[src/rtl/deser_fila_param_pkg.sv]
// Shared types and width helpers for the serial-to-word deserializer and its word queue.
package deser_fila_pkg;

  typedef enum logic [0:0] {
    COLLECT = 1'b0,
    HOLD    = 1'b1
  } des_state_t;

  // Occupancy needs to represent 0..depth inclusive.
  function automatic int len_w(input int depth);
    return $clog2(depth + 1);
  endfunction

  // Divider counter width; a divide-by-one counter still needs one bit.
  function automatic int cnt_w(input int div);
    return (div <= 1) ? 1 : $clog2(div);
  endfunction

endpackage

[src/rtl/deser_fila_param_if.sv]
// Serial-in / word-out bus of the deserializer queue; slave is the design side.
interface deser_fila_param_if #(
  parameter int DATA_W = 8,
  parameter int DEPTH  = 8
);
  import deser_fila_pkg::*;

  logic                      data_in;
  logic                      write_in;
  logic                      dequeue_in;
  logic [DATA_W-1:0]         data_out;
  logic                      valid_out;
  logic                      status_out;
  logic [len_w(DEPTH)-1:0]   len_out;
  logic                      full_out;
  logic                      empty_out;
  logic                      overflow_out;

  modport master (
    output data_in, write_in, dequeue_in,
    input  data_out, valid_out, status_out, len_out, full_out, empty_out, overflow_out
  );

  modport slave (
    input  data_in, write_in, dequeue_in,
    output data_out, valid_out, status_out, len_out, full_out, empty_out, overflow_out
  );

endinterface

[src/rtl/deser_fila_param_tick_gen.sv]
// Free-running divider producing a one-cycle enable every DIV clocks.
module tick_gen
  import deser_fila_pkg::*;
#(
  parameter int DIV = 10
) (
  input  logic clock1M,
  input  logic reset,
  output logic tick_out
);

  localparam int            CW   = cnt_w(DIV);
  localparam logic [CW-1:0] LAST = CW'(DIV - 1);

  logic [CW-1:0] cnt_reg;

  always_ff @(posedge clock1M or negedge reset) begin
    if (!reset) begin
      cnt_reg <= '0;
    end else if (cnt_reg == LAST) begin
      cnt_reg <= '0;
    end else begin
      cnt_reg <= cnt_reg + CW'(1);
    end
  end

  assign tick_out = (cnt_reg == LAST);

endmodule

[src/rtl/deser_fila_param.sv]
// Serial bit collector feeding a circular word queue; all timing from clock-enable ticks.
module deser_fila_param
  import deser_fila_pkg::*;
#(
  parameter int DATA_W    = 8,
  parameter int DEPTH     = 8,
  parameter int DES_DIV   = 10,
  parameter int FIFO_DIV  = 100,
  parameter int MSB_FIRST = 1
) (
  input  logic                 clock1M,
  input  logic                 reset,
  deser_fila_param_if.slave    bus
);

  localparam int LW = len_w(DEPTH);
  localparam int PW = $clog2(DEPTH);
  localparam int BW = $clog2(DATA_W);

  logic              tick_des;
  logic              tick_fifo;
  des_state_t        state_reg, state_next;
  logic [DATA_W-1:0] shift_reg;
  logic [DATA_W-1:0] shift_next;
  logic [BW-1:0]     bit_cnt_reg;
  logic [DATA_W-1:0] mem [DEPTH];
  logic [PW-1:0]     wr_ptr_reg, rd_ptr_reg;
  logic [LW-1:0]     len_reg, len_next;
  logic              full_reg, empty_reg;
  logic [DATA_W-1:0] data_out_reg;
  logic              valid_reg;
  logic              overflow_reg;
  logic              take_bit, last_bit, enq, deq, ovf_evt;

  tick_gen #(.DIV(DES_DIV)) u_tick_des (
    .clock1M  (clock1M),
    .reset    (reset),
    .tick_out (tick_des)
  );

  tick_gen #(.DIV(FIFO_DIV)) u_tick_fifo (
    .clock1M  (clock1M),
    .reset    (reset),
    .tick_out (tick_fifo)
  );

  assign take_bit = (state_reg == COLLECT) && tick_des && bus.write_in;
  assign last_bit = take_bit && (bit_cnt_reg == BW'(DATA_W - 1));
  // Queue eligibility is judged on the occupancy before this tick.
  assign enq      = (state_reg == HOLD) && tick_fifo && (len_reg != LW'(DEPTH));
  assign ovf_evt  = (state_reg == HOLD) && tick_fifo && (len_reg == LW'(DEPTH));
  assign deq      = tick_fifo && bus.dequeue_in && (len_reg != '0);

  // Bit order decides which end the incoming bit enters from.
  genvar gi;
  generate
    for (gi = 0; gi < DATA_W; gi++) begin : g_shift
      if (MSB_FIRST != 0) begin : g_msb
        if (gi == 0) begin : g_in
          assign shift_next[gi] = bus.data_in;
        end else begin : g_mv
          assign shift_next[gi] = shift_reg[gi-1];
        end
      end else begin : g_lsb
        if (gi == DATA_W - 1) begin : g_in
          assign shift_next[gi] = bus.data_in;
        end else begin : g_mv
          assign shift_next[gi] = shift_reg[gi+1];
        end
      end
    end
  endgenerate

  always_ff @(posedge clock1M or negedge reset) begin
    if (!reset) begin
      state_reg <= COLLECT;
    end else begin
      state_reg <= state_next;
    end
  end

  always_comb begin
    state_next = state_reg;
    case (state_reg)
      COLLECT: if (last_bit) state_next = HOLD;
      HOLD:    if (enq)      state_next = COLLECT;
      default:               state_next = COLLECT;
    endcase
  end

  always_comb begin
    bus.status_out = (state_reg == COLLECT);
  end

  always_comb begin
    len_next = len_reg;
    if (enq && !deq) begin
      len_next = len_reg + LW'(1);
    end else if (!enq && deq) begin
      len_next = len_reg - LW'(1);
    end
  end

  always_ff @(posedge clock1M) begin
    if (enq) begin
      mem[wr_ptr_reg] <= shift_reg;
    end
  end

  always_ff @(posedge clock1M or negedge reset) begin
    if (!reset) begin
      shift_reg    <= '0;
      bit_cnt_reg  <= '0;
      wr_ptr_reg   <= '0;
      rd_ptr_reg   <= '0;
      len_reg      <= '0;
      full_reg     <= 1'b0;
      empty_reg    <= 1'b1;
      data_out_reg <= '0;
      valid_reg    <= 1'b0;
      overflow_reg <= 1'b0;
    end else begin
      valid_reg <= deq;
      if (take_bit) begin
        shift_reg   <= shift_next;
        bit_cnt_reg <= last_bit ? '0 : bit_cnt_reg + BW'(1);
      end
      if (enq) begin
        wr_ptr_reg <= wr_ptr_reg + PW'(1);
      end
      if (deq) begin
        data_out_reg <= mem[rd_ptr_reg];
        rd_ptr_reg   <= rd_ptr_reg + PW'(1);
      end
      if (ovf_evt) begin
        overflow_reg <= 1'b1;
      end
      len_reg   <= len_next;
      full_reg  <= (len_next == LW'(DEPTH));
      empty_reg <= (len_next == '0);
    end
  end

  assign bus.data_out     = data_out_reg;
  assign bus.valid_out    = valid_reg;
  assign bus.len_out      = len_reg;
  assign bus.full_out     = full_reg;
  assign bus.empty_out    = empty_reg;
  assign bus.overflow_out = overflow_reg;

endmodule

[src/flat_wrapper.sv]
// flat-port wrapper written by rule: the top's interface ports become plain ports
module deser_fila_param_flat import deser_fila_pkg::*;
#(
  parameter int DATA_W    = 8,
  parameter int DEPTH     = 8,
  parameter int DES_DIV   = 10,
  parameter int FIFO_DIV  = 100,
  parameter int MSB_FIRST = 1
)
  (clock1M, reset, bus_data_in, bus_write_in, bus_dequeue_in, bus_data_out, bus_valid_out, bus_status_out, bus_len_out, bus_full_out, bus_empty_out, bus_overflow_out);
  deser_fila_param_if #(.DATA_W(DATA_W), .DEPTH(DEPTH)) bus_i ();
  input  logic clock1M;
  input  logic reset;
  input wire logic [$bits(bus_i.data_in)-1:0] bus_data_in;
  input wire logic [$bits(bus_i.write_in)-1:0] bus_write_in;
  input wire logic [$bits(bus_i.dequeue_in)-1:0] bus_dequeue_in;
  output wire logic [$bits(bus_i.data_out)-1:0] bus_data_out;
  output wire logic [$bits(bus_i.valid_out)-1:0] bus_valid_out;
  output wire logic [$bits(bus_i.status_out)-1:0] bus_status_out;
  output wire logic [$bits(bus_i.len_out)-1:0] bus_len_out;
  output wire logic [$bits(bus_i.full_out)-1:0] bus_full_out;
  output wire logic [$bits(bus_i.empty_out)-1:0] bus_empty_out;
  output wire logic [$bits(bus_i.overflow_out)-1:0] bus_overflow_out;
  assign bus_i.data_in = bus_data_in;
  assign bus_i.write_in = bus_write_in;
  assign bus_i.dequeue_in = bus_dequeue_in;
  assign bus_data_out = bus_i.data_out;
  assign bus_valid_out = bus_i.valid_out;
  assign bus_status_out = bus_i.status_out;
  assign bus_len_out = bus_i.len_out;
  assign bus_full_out = bus_i.full_out;
  assign bus_empty_out = bus_i.empty_out;
  assign bus_overflow_out = bus_i.overflow_out;
  deser_fila_param #(.DATA_W(DATA_W), .DEPTH(DEPTH), .DES_DIV(DES_DIV), .FIFO_DIV(FIFO_DIV), .MSB_FIRST(MSB_FIRST)) u_core (.clock1M(clock1M), .reset(reset), .bus(bus_i));
endmodule
[config.mk]
export PLATFORM = ihp-sg13g2
export DESIGN_NAME = deser_fila_param_flat
export DESIGN_NICKNAME = d
export VERILOG_FILES = /design/src/rtl/deser_fila_param_pkg.sv /design/src/rtl/deser_fila_param_if.sv /design/src/rtl/deser_fila_param_tick_gen.sv /design/src/rtl/deser_fila_param.sv /design/src/flat_wrapper.sv
export SDC_FILE = /design/constraint.sdc
export NUM_CORES = 1
export LEC_CHECK = 0
export BUFFER_PORTS_ARGS = -buffer_cell sg13g2_buf_4
export CORE_ASPECT_RATIO = 2
export CORE_UTILIZATION = 45
export CTS_CLUSTER_SIZE = 4
export DETAILED_ROUTE_END_ITERATION = 16
export PLACE_DENSITY = 0.66
export SYNTH_ARGS = -nofsm -noshare
export SYNTH_HDL_FRONTEND = slang
export SYNTH_SLANG_ARGS = --single-unit
[constraint.sdc]
create_clock -name clock1M -period 1.65 [get_ports clock1M]
set_clock_uncertainty 0.15 [all_clocks]
set_input_delay 0.0825 -clock clock1M [delete_from_list [all_inputs] [get_ports clock1M]]
set_output_delay 0.0825 -clock clock1M [all_outputs]
set_load 0.1 [all_outputs]
[ihp-sg13g2_excerpts/config.mk]
# Excerpt of ihp-sg13g2/config.mk
# A value set with ?= is a default, which the design's own settings replace.
export DONT_USE_CELLS += \
sg13g2_lgcp_1 \
sg13g2_sighold \
sg13g2_slgcp_1 \
sg13g2_dfrbp_2
export CORE_MARGIN ?= 17.5
export PLACE_DENSITY ?= 0.65
export MIN_ROUTING_LAYER    ?= Metal2
export MAX_ROUTING_LAYER    ?= Metal5
[ihp-sg13g2_excerpts/tech.lef]
# Excerpt of ihp-sg13g2/lef/sg13g2_tech.lef
LAYER Metal1
  TYPE ROUTING ;
  DIRECTION HORIZONTAL ;
  PITCH 0.42 ;
  WIDTH 0.16 ;
END Metal1
LAYER Metal2
  TYPE ROUTING ;
  DIRECTION VERTICAL ;
  PITCH 0.48 ;
  WIDTH 0.20 ;
END Metal2
LAYER Metal3
  TYPE ROUTING ;
  DIRECTION HORIZONTAL ;
  PITCH 0.42 ;
  WIDTH 0.20 ;
END Metal3
LAYER Metal4
  TYPE ROUTING ;
  DIRECTION VERTICAL ;
  PITCH 0.48 ;
  WIDTH 0.20 ;
END Metal4
LAYER Metal5
  TYPE ROUTING ;
  DIRECTION HORIZONTAL ;
  PITCH 0.42 ;
  WIDTH 0.20 ;
END Metal5
# Excerpt of ihp-sg13g2/lef/sg13g2_stdcell.lef
SITE CoreSite
  CLASS CORE ;
  SIZE 0.48 BY 3.78 ;
END CoreSite
[ihp-sg13g2_excerpts/setRC.tcl]
# Excerpt of ihp-sg13g2/setRC.tcl
# Resistance in kohm and capacitance in pF, per um of wire. Final timing uses extracted values instead.
set_layer_rc -layer Metal2 -resistance 2.53519E-03 -capacitance 1.69121E-04
set_layer_rc -layer Metal3 -resistance 1.54329E-03 -capacitance 1.82832E-04
set_layer_rc -layer Metal4 -resistance 6.31424E-04 -capacitance 1.66454E-04
set_layer_rc -layer Metal5 -resistance 6.84051E-04 -capacitance 8.57431E-05
set_wire_rc -signal -resistance 2.07259E-03 -capacitance 1.73072E-04
set_wire_rc -clock -resistance 2.48603E-03 -capacitance 1.44812E-04
[ihp-sg13g2_excerpts/cells.lib]
/* Excerpt of the cell library that the flow read, with its values unchanged. Cells: for some kinds
   of gate, the type with the most total area after synthesis of the first run. It also covers part
   of the worst setup path after synthesis of the first run. Delay tables are given for some arcs of
   that path. The other tables are samples, cut to their first index points. Other cells, attributes
   and tables are omitted. */
/* ihp-sg13g2/lib/sg13g2_stdcell_typ_1p20V_25C.lib */
library (sg13g2_stdcell_typ_1p20V_25C) {
  delay_model : table_lookup;
  capacitive_load_unit (1,pf);
  leakage_power_unit : "1pW";
  time_unit : "1ns";
  voltage_unit : "1V";
  nom_temperature : 25;
  nom_voltage : 1.2;
  operating_conditions (sg13g2_stdcell_typ_1p20V_25C) {
    process : 1;
    temperature : 25;
    voltage : 1.2;
  }
  lu_table_template (TIMING_DELAY_7x7ds1) {
    variable_1 : input_net_transition;
    variable_2 : total_output_net_capacitance;
  }
  power_lut_template (passive_POWER_7x1ds1) {
    variable_1 : input_transition_time;
  }
  cell (sg13g2_and2_1) {
    area : 9.072;
    pin (X) {
      direction : "output";
      function : "(A*B)";
      max_capacitance : 0.3;
      timing () {
        related_pin : "B";
        timing_sense : positive_unate;
        timing_type : combinational;
        cell_fall (TIMING_DELAY_7x7ds1) {
          index_1 ("0.0186, 0.0966, 0.174, 0.3294, 0.6408, 1.263, 2.5074");
          index_2 ("0.001, 0.0234, 0.039, 0.0648, 0.108, 0.18, 0.3");
          values ( \
            "0.0614448, 0.117965, 0.153018, 0.210706, 0.306659, 0.466508, 0.732921", \
            "0.0973659, 0.155017, 0.190214, 0.247848, 0.344, 0.503835, 0.770086", \
            "0.120862, 0.179861, 0.215178, 0.272913, 0.36892, 0.528953, 0.795142", \
            "0.154212, 0.216689, 0.252002, 0.309939, 0.406068, 0.566132, 0.832455", \
            "0.199945, 0.269128, 0.304506, 0.362277, 0.458214, 0.618285, 0.88465", \
            "0.256306, 0.336777, 0.373573, 0.431159, 0.526749, 0.68673, 0.952606", \
            "0.325908, 0.424188, 0.463893, 0.524454, 0.62005, 0.77953, 1.04597" \
          );
        }
      }
    }
    pin (A) {
      direction : "input";
      capacitance : 0.00254256;
    }
    pin (B) {
      direction : "input";
      capacitance : 0.00253612;
    }
  }
  cell (sg13g2_buf_1) {
    area : 7.2576;
    cell_leakage_power : 110.317;
    pin (X) {
      direction : "output";
      function : "A";
      max_capacitance : 0.3;
    }
    pin (A) {
      direction : "input";
      capacitance : 0.00226339;
    }
  }
  cell (sg13g2_buf_2) {
    area : 9.072;
    pin (X) {
      direction : "output";
      function : "A";
      max_capacitance : 0.6;
      timing () {
        related_pin : "A";
        timing_sense : positive_unate;
        timing_type : combinational;
        cell_rise (TIMING_DELAY_7x7ds1) {
          index_1 ("0.0186, 0.0966, 0.174, 0.3294, 0.6408, 1.263, 2.5074");
          index_2 ("0.001, 0.0468, 0.078, 0.1296, 0.216, 0.36, 0.6");
          values ( \
            "0.0560683, 0.126202, 0.169967, 0.241918, 0.362315, 0.562233, 0.895548", \
            "0.0935084, 0.164723, 0.20844, 0.280341, 0.400506, 0.601202, 0.934418", \
            "0.117733, 0.190429, 0.234213, 0.306203, 0.42641, 0.626761, 0.960431", \
            "0.152792, 0.229717, 0.272788, 0.344359, 0.46425, 0.664215, 0.997503", \
            "0.200937, 0.287749, 0.330368, 0.401223, 0.520785, 0.719891, 1.05289", \
            "0.26609, 0.368462, 0.411913, 0.48229, 0.601108, 0.800279, 1.13212", \
            "0.354724, 0.48041, 0.528316, 0.600564, 0.719995, 0.917843, 1.24889" \
          );
        }
      }
    }
    pin (A) {
      direction : "input";
      capacitance : 0.00261926;
    }
  }
  cell (sg13g2_dfrbpq_1) {
    area : 48.9888;
    cell_leakage_power : 510.516;
    pin (Q) {
      direction : "output";
      function : "IQ";
      max_capacitance : 0.3;
    }
    pin (CLK) {
      direction : "input";
      capacitance : 0.00276968;
      internal_power () {
        rise_power (passive_POWER_7x1ds1) {
          index_1 ("0.0186, 0.0966");
          values ( \
            "0.0110468, 0.0106605" \
          );
        }
      }
    }
    pin (D) {
      direction : "input";
      capacitance : 0.00141962;
    }
    pin (RESET_B) {
      direction : "input";
      capacitance : 0.00508666;
    }
    ff (IQ,IQN) {
      clear : "RESET_B'";
      clocked_on : "CLK";
      next_state : "D";
    }
  }
  cell (sg13g2_mux2_1) {
    area : 18.144;
    cell_leakage_power : 246.339;
    pin (X) {
      direction : "output";
      function : "(!S*A0)+(S*A1)";
      max_capacitance : 0.3;
    }
    pin (A0) {
      direction : "input";
      capacitance : 0.00278055;
    }
    pin (A1) {
      direction : "input";
      capacitance : 0.00288461;
    }
    pin (S) {
      direction : "input";
      capacitance : 0.00505031;
    }
  }
  cell (sg13g2_nand2_1) {
    area : 7.2576;
    cell_leakage_power : 81.2456;
    pin (Y) {
      direction : "output";
      function : "!(A*B)";
      max_capacitance : 0.3;
    }
    pin (A) {
      direction : "input";
      capacitance : 0.00288593;
    }
    pin (B) {
      direction : "input";
      capacitance : 0.00297812;
    }
  }
}
# Word-level counts from Yosys, hierarchy flattened

Memory sizes are Yosys's and may differ from the RTL's. A register that Yosys moved wholly into a read port is not among the register bits.
Index checks and enable logic that the tools add are counted.

Memory bits (writable): 64
Memories kept: 1
Bits of input ports: 5
Bits in registers: 37

Bitwise logic cells: 1
Reductions and logical operators: 15
Muxes and demuxes: 10
Equal/unequal tests: 6
$add $sub $neg: 7

Memory list:

| memory     | words | width | read ports | clocked after Yosys merged registers in | wr ports | line                   | source |
|---|---|---|---|---|---|---|---|
| u_core.mem | 8     | 8     | 1          | 1                                       | 1        | deser_fila_param.sv:26 | `logic [DATA_W-1:0] mem [DEPTH];` |

Operators by type and width:

| operator            | number |
|---|---|
| $eq 4x4->1 const B  | 3 |
| $mux 4              | 3 |
| $logic_and 1x1->1   | 10 |
| $add 3x1->3 const B | 3 |
| $add 4x1->4 const B | 2 |
| $add 7x1->7 const B | 1 |
| $eq 7x7->1 const B  | 1 |
| $mux 7              | 1 |
| $logic_not 4->1     | 1 |
| $mux 1              | 4 |
| $ne 4x4->1 const B  | 1 |
| $reduce_bool 4->1   | 1 |
| $sub 4x1->4 const B | 1 |
| $eq 3x3->1 const B  | 1 |
| $logic_not 1->1     | 3 |
| $mux 3              | 1 |
| $pmux 1 s2          | 1 |
| $not 1->1           | 1 |

# Depth between registers and ports, before layout

Gate-level depths: netlist of the first run.

Depth after elaboration: 8
Gate-level depth with buffers: 8

# Hierarchy

From an unflattened synthesis of the first run, not the netlist that was laid out.

Cells, all modules: 384
Area, all modules: 9199.0 µm²

By module, submodules not included:

| module                        | cells each | area each (µm²) | instances |
|---|---|---|---|
| deser_fila_param              | 328        | 8226.5          | 1 |
| tick_gen (u_core.u_tick_fifo) | 38         | 649.6           | 1 |
| tick_gen (u_core.u_tick_des)  | 18         | 323.0           | 1 |

# Least setup slack after synthesis of the first run

OpenSTA, ideal clock, no wires.

Kind: register to register
Start: register u_core.len_reg[1], in the netlist u_core.bus.len_out[1]
End: memory u_core.mem[1][2]
Data required time: 1.378 ns
Period minus slack after synthesis: 1.744 ns
Setup slack: -0.094 ns
Library setup time: 0.122 ns
Cell stages (with the launch flop): 8
Arrival: 1.472 ns
Path through: dfrbpq_1 buf_1 nor3_1 and2_1 nor3_1 and3_1 buf_2 mux2_1

Longest elaborated chain between the ends: 4

Ends and longest elaborated chain:

| item                         | line                    | source |
|---|---|---|
| from (decl)                  | deser_fila_param.sv:28  | `logic [LW-1:0] len_reg, len_next;` |
| from (signal assigned)       | deser_fila_param.sv:138 | `len_reg <= len_next;` |
| $ne 4x4->1                   | deser_fila_param.sv:50  | `assign enq = (state_reg == HOLD) && tick_fifo && (len_reg != LW'(DEPTH));` |
| $logic_and 1x1->1            | deser_fila_param.sv:50  |  |
| $mux 1                       | deser_fila_param.sv:105 | `if (enq) begin` |
| $mux 1 (implied by the code) | deser_fila_param.sv:106 | `mem[wr_ptr_reg] <= shift_reg;` |
| to (decl)                    | deser_fila_param.sv:26  |  |

Every way passes these cells.

# Worst setup path after layout of the first run

Start: register u_core.u_tick_fifo.cnt_reg[5]
End: memory u_core.mem[6][1]

Longest elaborated chain between the ends: 5

Ends and longest elaborated chain:

| item                           | line                            | source |
|---|---|---|
| from (decl)                    | deser_fila_param_tick_gen.sv:15 | `logic [CW-1:0] cnt_reg;` |
| from (signal assigned)         | deser_fila_param_tick_gen.sv:23 | `cnt_reg <= cnt_reg + CW'(1);` |
| $eq 7x7->1                     | deser_fila_param_tick_gen.sv:27 | `assign tick_out = (cnt_reg == LAST);` |
| $logic_and 1x1->1 (2 in a row) | deser_fila_param.sv:50          |  |
| $mux 1                         | deser_fila_param.sv:105         |  |
| $mux 1 (implied by the code)   | deser_fila_param.sv:106         |  |

Every way passes these cells.

# The excerpt's cells in the synthesized netlist of the first run

Cells by type:

| cell                          | number | total area (µm²) |
|---|---|---|
| dfrbpq_1                      | 109    | 5339.8 |
| mux2_1                        | 68     | 1233.8 |
| buf_1                         | 26     | 188.7 |
| nand2_1                       | 25     | 181.4 |
| buf_2                         | 5      | 45.4 |
| and2_1                        | 3      | 27.2 |
| types not in the excerpt (23) | 149    | 1999.3 |
| total                         | 385    | 9015.6 |

# Cell delays on the worst setup path before layout of the first run

OpenSTA, ideal clock, no wires.

Kind: register to register
Clock arrival at the launching flip-flop: 0.0000 ns

Arc by arc:

| cell     | timing arc | edges        | input slew (ns) | output load (pF) | cell delay (ns) | output arrival (ns) |
|---|---|---|---|---|---|---|
| dfrbpq_1 | CLK -> Q   | rise -> rise | 0.0000          | 0.1023           | 0.4314          | 0.4314 |
| buf_1    | A -> X     | rise -> rise | 0.4194          | 0.0208           | 0.2079          | 0.6393 |
| nor3_1   | B -> Y     | rise -> fall | 0.0985          | 0.0142           | 0.0963          | 0.7356 |
| and2_1   | B -> X     | fall -> fall | 0.1440          | 0.0085           | 0.1314          | 0.8670 |
| nor3_1   | C -> Y     | fall -> rise | 0.0402          | 0.0108           | 0.1506          | 1.0176 |
| and3_1   | B -> X     | rise -> rise | 0.1738          | 0.0027           | 0.1583          | 1.1758 |
| buf_2    | A -> X     | rise -> rise | 0.0340          | 0.0408           | 0.1246          | 1.3004 |
| mux2_1   | S -> X     | rise -> fall | 0.0925          | 0.0014           | 0.1715          | 1.4719 |

Arrival: 1.4719 ns
Data required time: 1.3778 ns
Setup slack: -0.0942 ns

==> results_dict.tcl, run 1 <==
set metrics [dict create \
    max_freq_mhz 656.0 \
    clock_sinks 109 \
    required_ns 1.68 \
    maxCapViolCount 0 \
    ys_ff_latch 109 \
    synthFlopType "dfrbpq_1" \
    irDropWorstVdd_uv 6186 \
    syn_area_per_cell_um2 23.42 \
    wl_per_cell_um 27.08 \
    synthTopCellsByArea "dfrbpq_1 59%, mux2_1 14%, mux4_1 6.8%" \
    critPathKind "reg2reg" \
    vias 3030 \
    die_area_um2 31770 \
    place_hpwl_mm 10.69 \
    cp_top_family "simple AND/OR/NAND/NOR gates" \
    critPathMaxStageDelay_ns 0.22 \
    failed_checks "fanout limit" \
    clockBufferDepth 2 \
    path_clk_slew_ns 0.03 \
    drt-pass1-iter-count 4 \
    swShare_pct 13.70 \
    hold_path.class "reg2reg" \
    largest_register_ffs 64 \
    slew_headroom_pct 88.67 \
    cp_max_fo 8 \
    yosysTopAreaCell "dfrbpq_1" \
    path_cells "nand3_1 -> buf_4 -> or4_1 -> nor2_1 -> nand4_1 -> buf_2 -> mux2_1" \
    finalHoldViolations 0 \
    ctsHtreeMaxLevel 4 \
    syn_area_um2 9016 \
    cts_tree "built" \
    setup_viol 0 \
    combPwrFrac_pct 1.2 \
    rsz0062_at_grt "no" \
    drc 0 \
    numCtsBuffers 17 \
    drv_slew 0 \
    drv_fanout 1 \
    worstPathArrival_ns 1.55 \
    start_kind "register" \
    crit_slowest_cell "or4_1" \
    first_global_vias 3238 \
    area_delta_synth_final_pct 19.70 \
    worst_slack_ns 0.1256 \
    io_buffers 21 \
    synth-warning-count 1 \
    period_share_pct 92.39 \
    antenna_found_initial 0 \
    p_int_mw 5.115 \
    p_switching_mw 0.8125 \
    synth_cells 385 \
    clock_latency_ns 0.30 \
    die_x_um 135.1 \
    drt_iter0_markers 150 \
    totalWireLength_mm 13.98 \
    p_seq_share_pct 60.0 \
    grt_max_degree 17 \
    final_cell_mix "106 x dfrbpq_1, 68 x mux2_1, 64 x tiehi" \
    p_per_area_nw_per_um2 549.3 \
    drive_gt1_share_pct 12.60 \
    p_leak_nw 614.1 \
    yosysUniqueCellTypes 29 \
    final_common_cell "dfrbpq_1" \
    ant_nets 0 \
    clockPowerShare_pct 38.8 \
    critPathBufInv 2 \
    core_um2 19530 \
    endpoint_kind "register" \
    num_antenna_cells 0 \
    root_buffer "buf_8" \
    initial_core_util_pct 46.16 \
    place_ws_ns 0.001810 \
    final_cell_count_no_fill 516 \
    n_tap_cell 0 \
    synth_seq_area_share_pct 59.23 \
    grt_use_total_pct 6.384 \
    nets 508 \
    io_pins 22 \
    tns_ns 0 \
    dp.cells 479 \
    period_minus_slack_ns 1.524 \
    synth.top_cell.area_share_pct 59.23 \
    grt_pass1_wl_mm 22.02 \
    via_per_inst 5.872 \
    tightest_slew_ns 0.2841 \
    gp_congestion 0.4854 \
    status "finished, violations left" \
    rows 52 \
    die_height_um 235.2 \
    grt.overflow.total 0 \
]
metal layers:
metal | routed length (um) | share of wire [%] | vias up | GRT usage, %
Metal1 | - | - | 1637 | -
Metal2 | 8967 | 64 | 1374 | 18.29
Metal3 | 4937 | 35 | 19 | 8.280
Metal4 | 70 | 0.50 | 0 | 0
Metal5 | 0 | 0 | - | 0
kinds of logic after synthesis:
family                 synth area share, %
AO/OA/AOI/OAI                        3.762
AND/OR/NAND/NOR                      8.694
flip-flops                           59.23
XOR/XNOR                             2.576
buffers and inverters                3.884
multiplexers                         21.78
other                              0.08050
final cells by class:
class	count	area, um2
clock buffers	29	836.4
clock inverters	3	16.33
fillers	1017	8738
inverters	10	54.43
multi-input cells	231	3326
flip-flops and latches	109	5345
tie cells	64	464.5
repair buffers	70	749.3
path summary, 6_finish.rpt:
kind	slack (ns)	startpoint	to	cells past startpoint
setup reg to reg	0.13	u_core.u_tick_fifo.cnt_reg[5]	u_core.mem[6][1]	7
max in group asynchronous	0.68	reset	u_core.wr_ptr_reg[2]	4
hold reg to reg	0.13	u_core.bit_cnt_reg[2]	u_core.bit_cnt_reg[2]	1
hold / removal	0.13	u_core.bit_cnt_reg[2]	u_core.bit_cnt_reg[2]	1
min in group asynchronous	0.21	reset	u_core.u_tick_fifo.cnt_reg[2]	2
setup / recovery	0.13	u_core.u_tick_fifo.cnt_reg[5]	u_core.mem[6][1]	7
worst register-to-register path, delay by kind of cell (launching register included):
| family | cells | stage delay, ns |
|---|---|---|
| simple gates | 4 | 0.59 |
| buf+inv | 2 | 0.30 |
| flops | 1 | 0.20 |
| mux | 1 | 0.17 |
cells in the mapped netlist, drive strengths merged (3+ instances only):
library cell and instances:
xnor2 11, xor2 5, nor4 4, nand2b 5
a22oi 4, a21oi 14, mux2 74, mux4 16
or2 3, nand2 25, nor3 3, nor2 14
nor2b 13, dfrbpq 109, inv 10, and3 4
and2 3, o21ai 17, buf 34, nand4 5
nand3 9
through the flow:
step	util [%]	instance area, um2	hold WS, ns	power, mW
3_3_place_gp	50.44	9850	0.1218	3.653
3_5_place_dp	50.44	9850	0.1270	3.654
2_1_floorplan	-	9478	0.02951	3.625
4_1_cts	55.14	10770	0.1354	5.971
5_1_grt	55.26	10790	0.1463	6.073
6_report	55.26	10790	0.1318	5.928
timing repair:
action                                  in CTS  in global routing
endpoints found under the hold margin        6                  0
cloned                                       0                  0
endpoints found under the setup margin       7                 36
hold buffers                                 4                  0
resized for setup                            1                  2
pin swaps                                    0                  2
setup buffers                                0                  1
power groups by stage:
stage,Sequential [mW],Combinational (mW),Clock [mW]
final,3.56,0.0695,2.30
after CTS,3.56,0.0676,2.34
after global routing,3.56,0.0771,2.44
after global placement,3.59,0.0605,0
after floorplan,3.60,0.0284,0
after detailed placement,3.59,0.0617,0
No activity file was read; power rests on OpenSTA's default activity.
==> run 2, diff against run 1 <==
--- a/config.mk
+++ b/config.mk
@@ -5,7 +5,7 @@
 export SDC_FILE = /design/constraint.sdc
 export NUM_CORES = 1
 export LEC_CHECK = 0
-export BUFFER_PORTS_ARGS = -buffer_cell sg13g2_buf_4
+export BUFFER_PORTS_ARGS = -buffer_cell sg13g2_buf_2
 export CORE_ASPECT_RATIO = 2
 export CORE_UTILIZATION = 45
 export CTS_CLUSTER_SIZE = 4
==> results_dict.tcl, run 2 (synthesis results as in run 1) <==
set metrics [dict create \
    drv_fanout 1 \
    whs_path_depth 2 \
    status "finished, violations left" \
    root_buffer "buf_8" \
    r2r_slack_ns 0.12 \
    period_share_pct 92.46 \
    die_area_um2 31770 \
    ant_nets 0 \
    period_minus_slack_ns 1.526 \
    place_hpwl_mm 10.41 \
    largest_register_ffs 64 \
    cts_tree "built" \
    regArea_um2 5345 \
    first_global_vias 3181 \
    critPathKind "reg2reg" \
    die_height_um 235.2 \
    metal3_usage_pct 8.326 \
    grt_use_total_pct 6.246 \
    drv_slew 0 \
    clock_latency_ns 0.30 \
    placed_cell_area_um2 9716 \
    start_kind "register" \
    die_x_um 135.1 \
    clockBufferDepth 2 \
    grt_max_degree 17 \
    path_clk_slew_ns 0.03 \
    initial_core_util_pct 46.16 \
    metal4_usage_pct 0.07194 \
    hold_path.class "reg2reg" \
    r2r-start "u_core.u_tick_fifo.cnt_reg[5]" \
    vias 2984 \
    tightest_slew_ns 0.2312 \
    fill_cells 1023 \
    num_antenna_cells 0 \
    worstPathArrival_ns 1.55 \
    wl_per_cell_um 26.02 \
    setup_viol 0 \
    grt.busiest_layer "Metal2" \
    use_metal2_pct 17.54 \
    power_mw 5.914 \
    final_common_cell "dfrbpq_1" \
    rows 52 \
    io_buffers 21 \
    totalWireLength_mm 13.45 \
    hp-start "u_core.bus.data_out[7]" \
    irDropWorstVdd_uv 7168 \
    fin_area_um2 10700 \
    r2r-end "u_core.mem[6][5]" \
    gp_congestion 0.4775 \
    antenna_found_initial 0 \
    ctsHtreeMaxLevel 4 \
    drt_iter0_markers 114 \
    startpoint "u_core.u_tick_fifo.cnt_reg[5]" \
    max_freq_mhz 655.5 \
    numCtsBuffers 17 \
    finalHoldViolations 0 \
    io_pins 22 \
    p_leak_nw 617.0 \
    drc 0 \
    nets 509 \
    cp_max_fo 8 \
    required_ns 1.68 \
    multi_input_area_um2 3331 \
    slew_headroom_pct 90.78 \
    drive_gt1_share_pct 13.54 \
    core_um2 19530 \
    min_to "u_core.bus.data_out[7]" \
    n_tap_cell 0 \
    via_per_inst 5.772 \
    drt-pass1-iter-count 4 \
    grt.overflow.total 0 \
    endpoint_kind "register" \
    area_delta_synth_final_pct 18.64 \
    maxCapViolCount 0 \
    p_per_area_nw_per_um2 553.0 \
    r2r_cells 8 \
    failed_checks "fanout limit" \
    clock_sinks 109 \
    grt_pass1_wl_mm 21.51 \
    final_cell_mix "106 x dfrbpq_1, 68 x mux2_1, 64 x tiehi" \
]
[run 2: repair_timing]
item,CTS,global route
endpoints found under the setup margin,12,71
resized for setup,2,6
endpoints found under the hold margin,14,0
setup buffers,0,3
hold buffers,4,0
pin swaps,1,2
[run 2: critical path, cell delays in order, from the launching register on]
cell	delay, ns
dfrbpq_1	0.20
nand3_1	0.10
buf_4	0.11
or4_1	0.21
buf_2	0.12
nor2_2	0.08
nand4_1	0.13
buf_4	0.15
mux2_1	0.15
[run 2: metal layers]
layer / vias up / wire [um] / part of all wire [%]
Metal1: 1642 / - / -
Metal2: 1308 / 8490 / 63
Metal3: 34 / 4833 / 36
Metal4: 0 / 131 / 0.97
Metal5: - / 0 / 0
[run 2: per-stage QoR]
step	setup TNS, ns	hold WS, ns	util, %	setup slack [ns]	std cells
2_1_floorplan	0	0.02951	-	0.06584	448
6_report	0	0.1307	54.77	0.1244	517
3_3_place_gp	0	0.1212	49.75	0.06126	478
5_1_grt	-0.01968	0.1475	54.77	-0.01077	517
3_5_place_dp	0	0.1256	49.75	0.01738	478
4_1_cts	0	0.1356	54.45	0.001967	514
[run 2: how the worst max path moves through the flow]
stage / slack (ns) / endpoint / depth (start not counted)
floorplan: 0.07 / u_core.mem[2][2] / 7
global route: -0.01 / u_core.mem[6][4] / 8
detailed placement: 0.02 / u_core.mem[0][7] / 5
global placement: 0.06 / u_core.mem[0][6] / 5
CTS: 0.002 / u_core.mem[6][4] / 7
finish: 0.12 / u_core.mem[6][5] / 8
[run 2: layout make-up]
cell class | instances | share of cell area, %
sequential | 109 | 49.97
multi-input combinational | 231 | 31.14
clock buffer | 29 | 7.820
timing repair buffer | 71 | 6.056
tie | 64 | 4.343
inverter | 10 | 0.5089
clock inverter | 3 | 0.1527
[run 2: power breakdown]
part	internal (mW)	total, mW	switching (mW)
sequential	3.56	3.56	0.00154
clock	1.54	2.29	0.750
combinational	0.0169	0.0661	0.0492
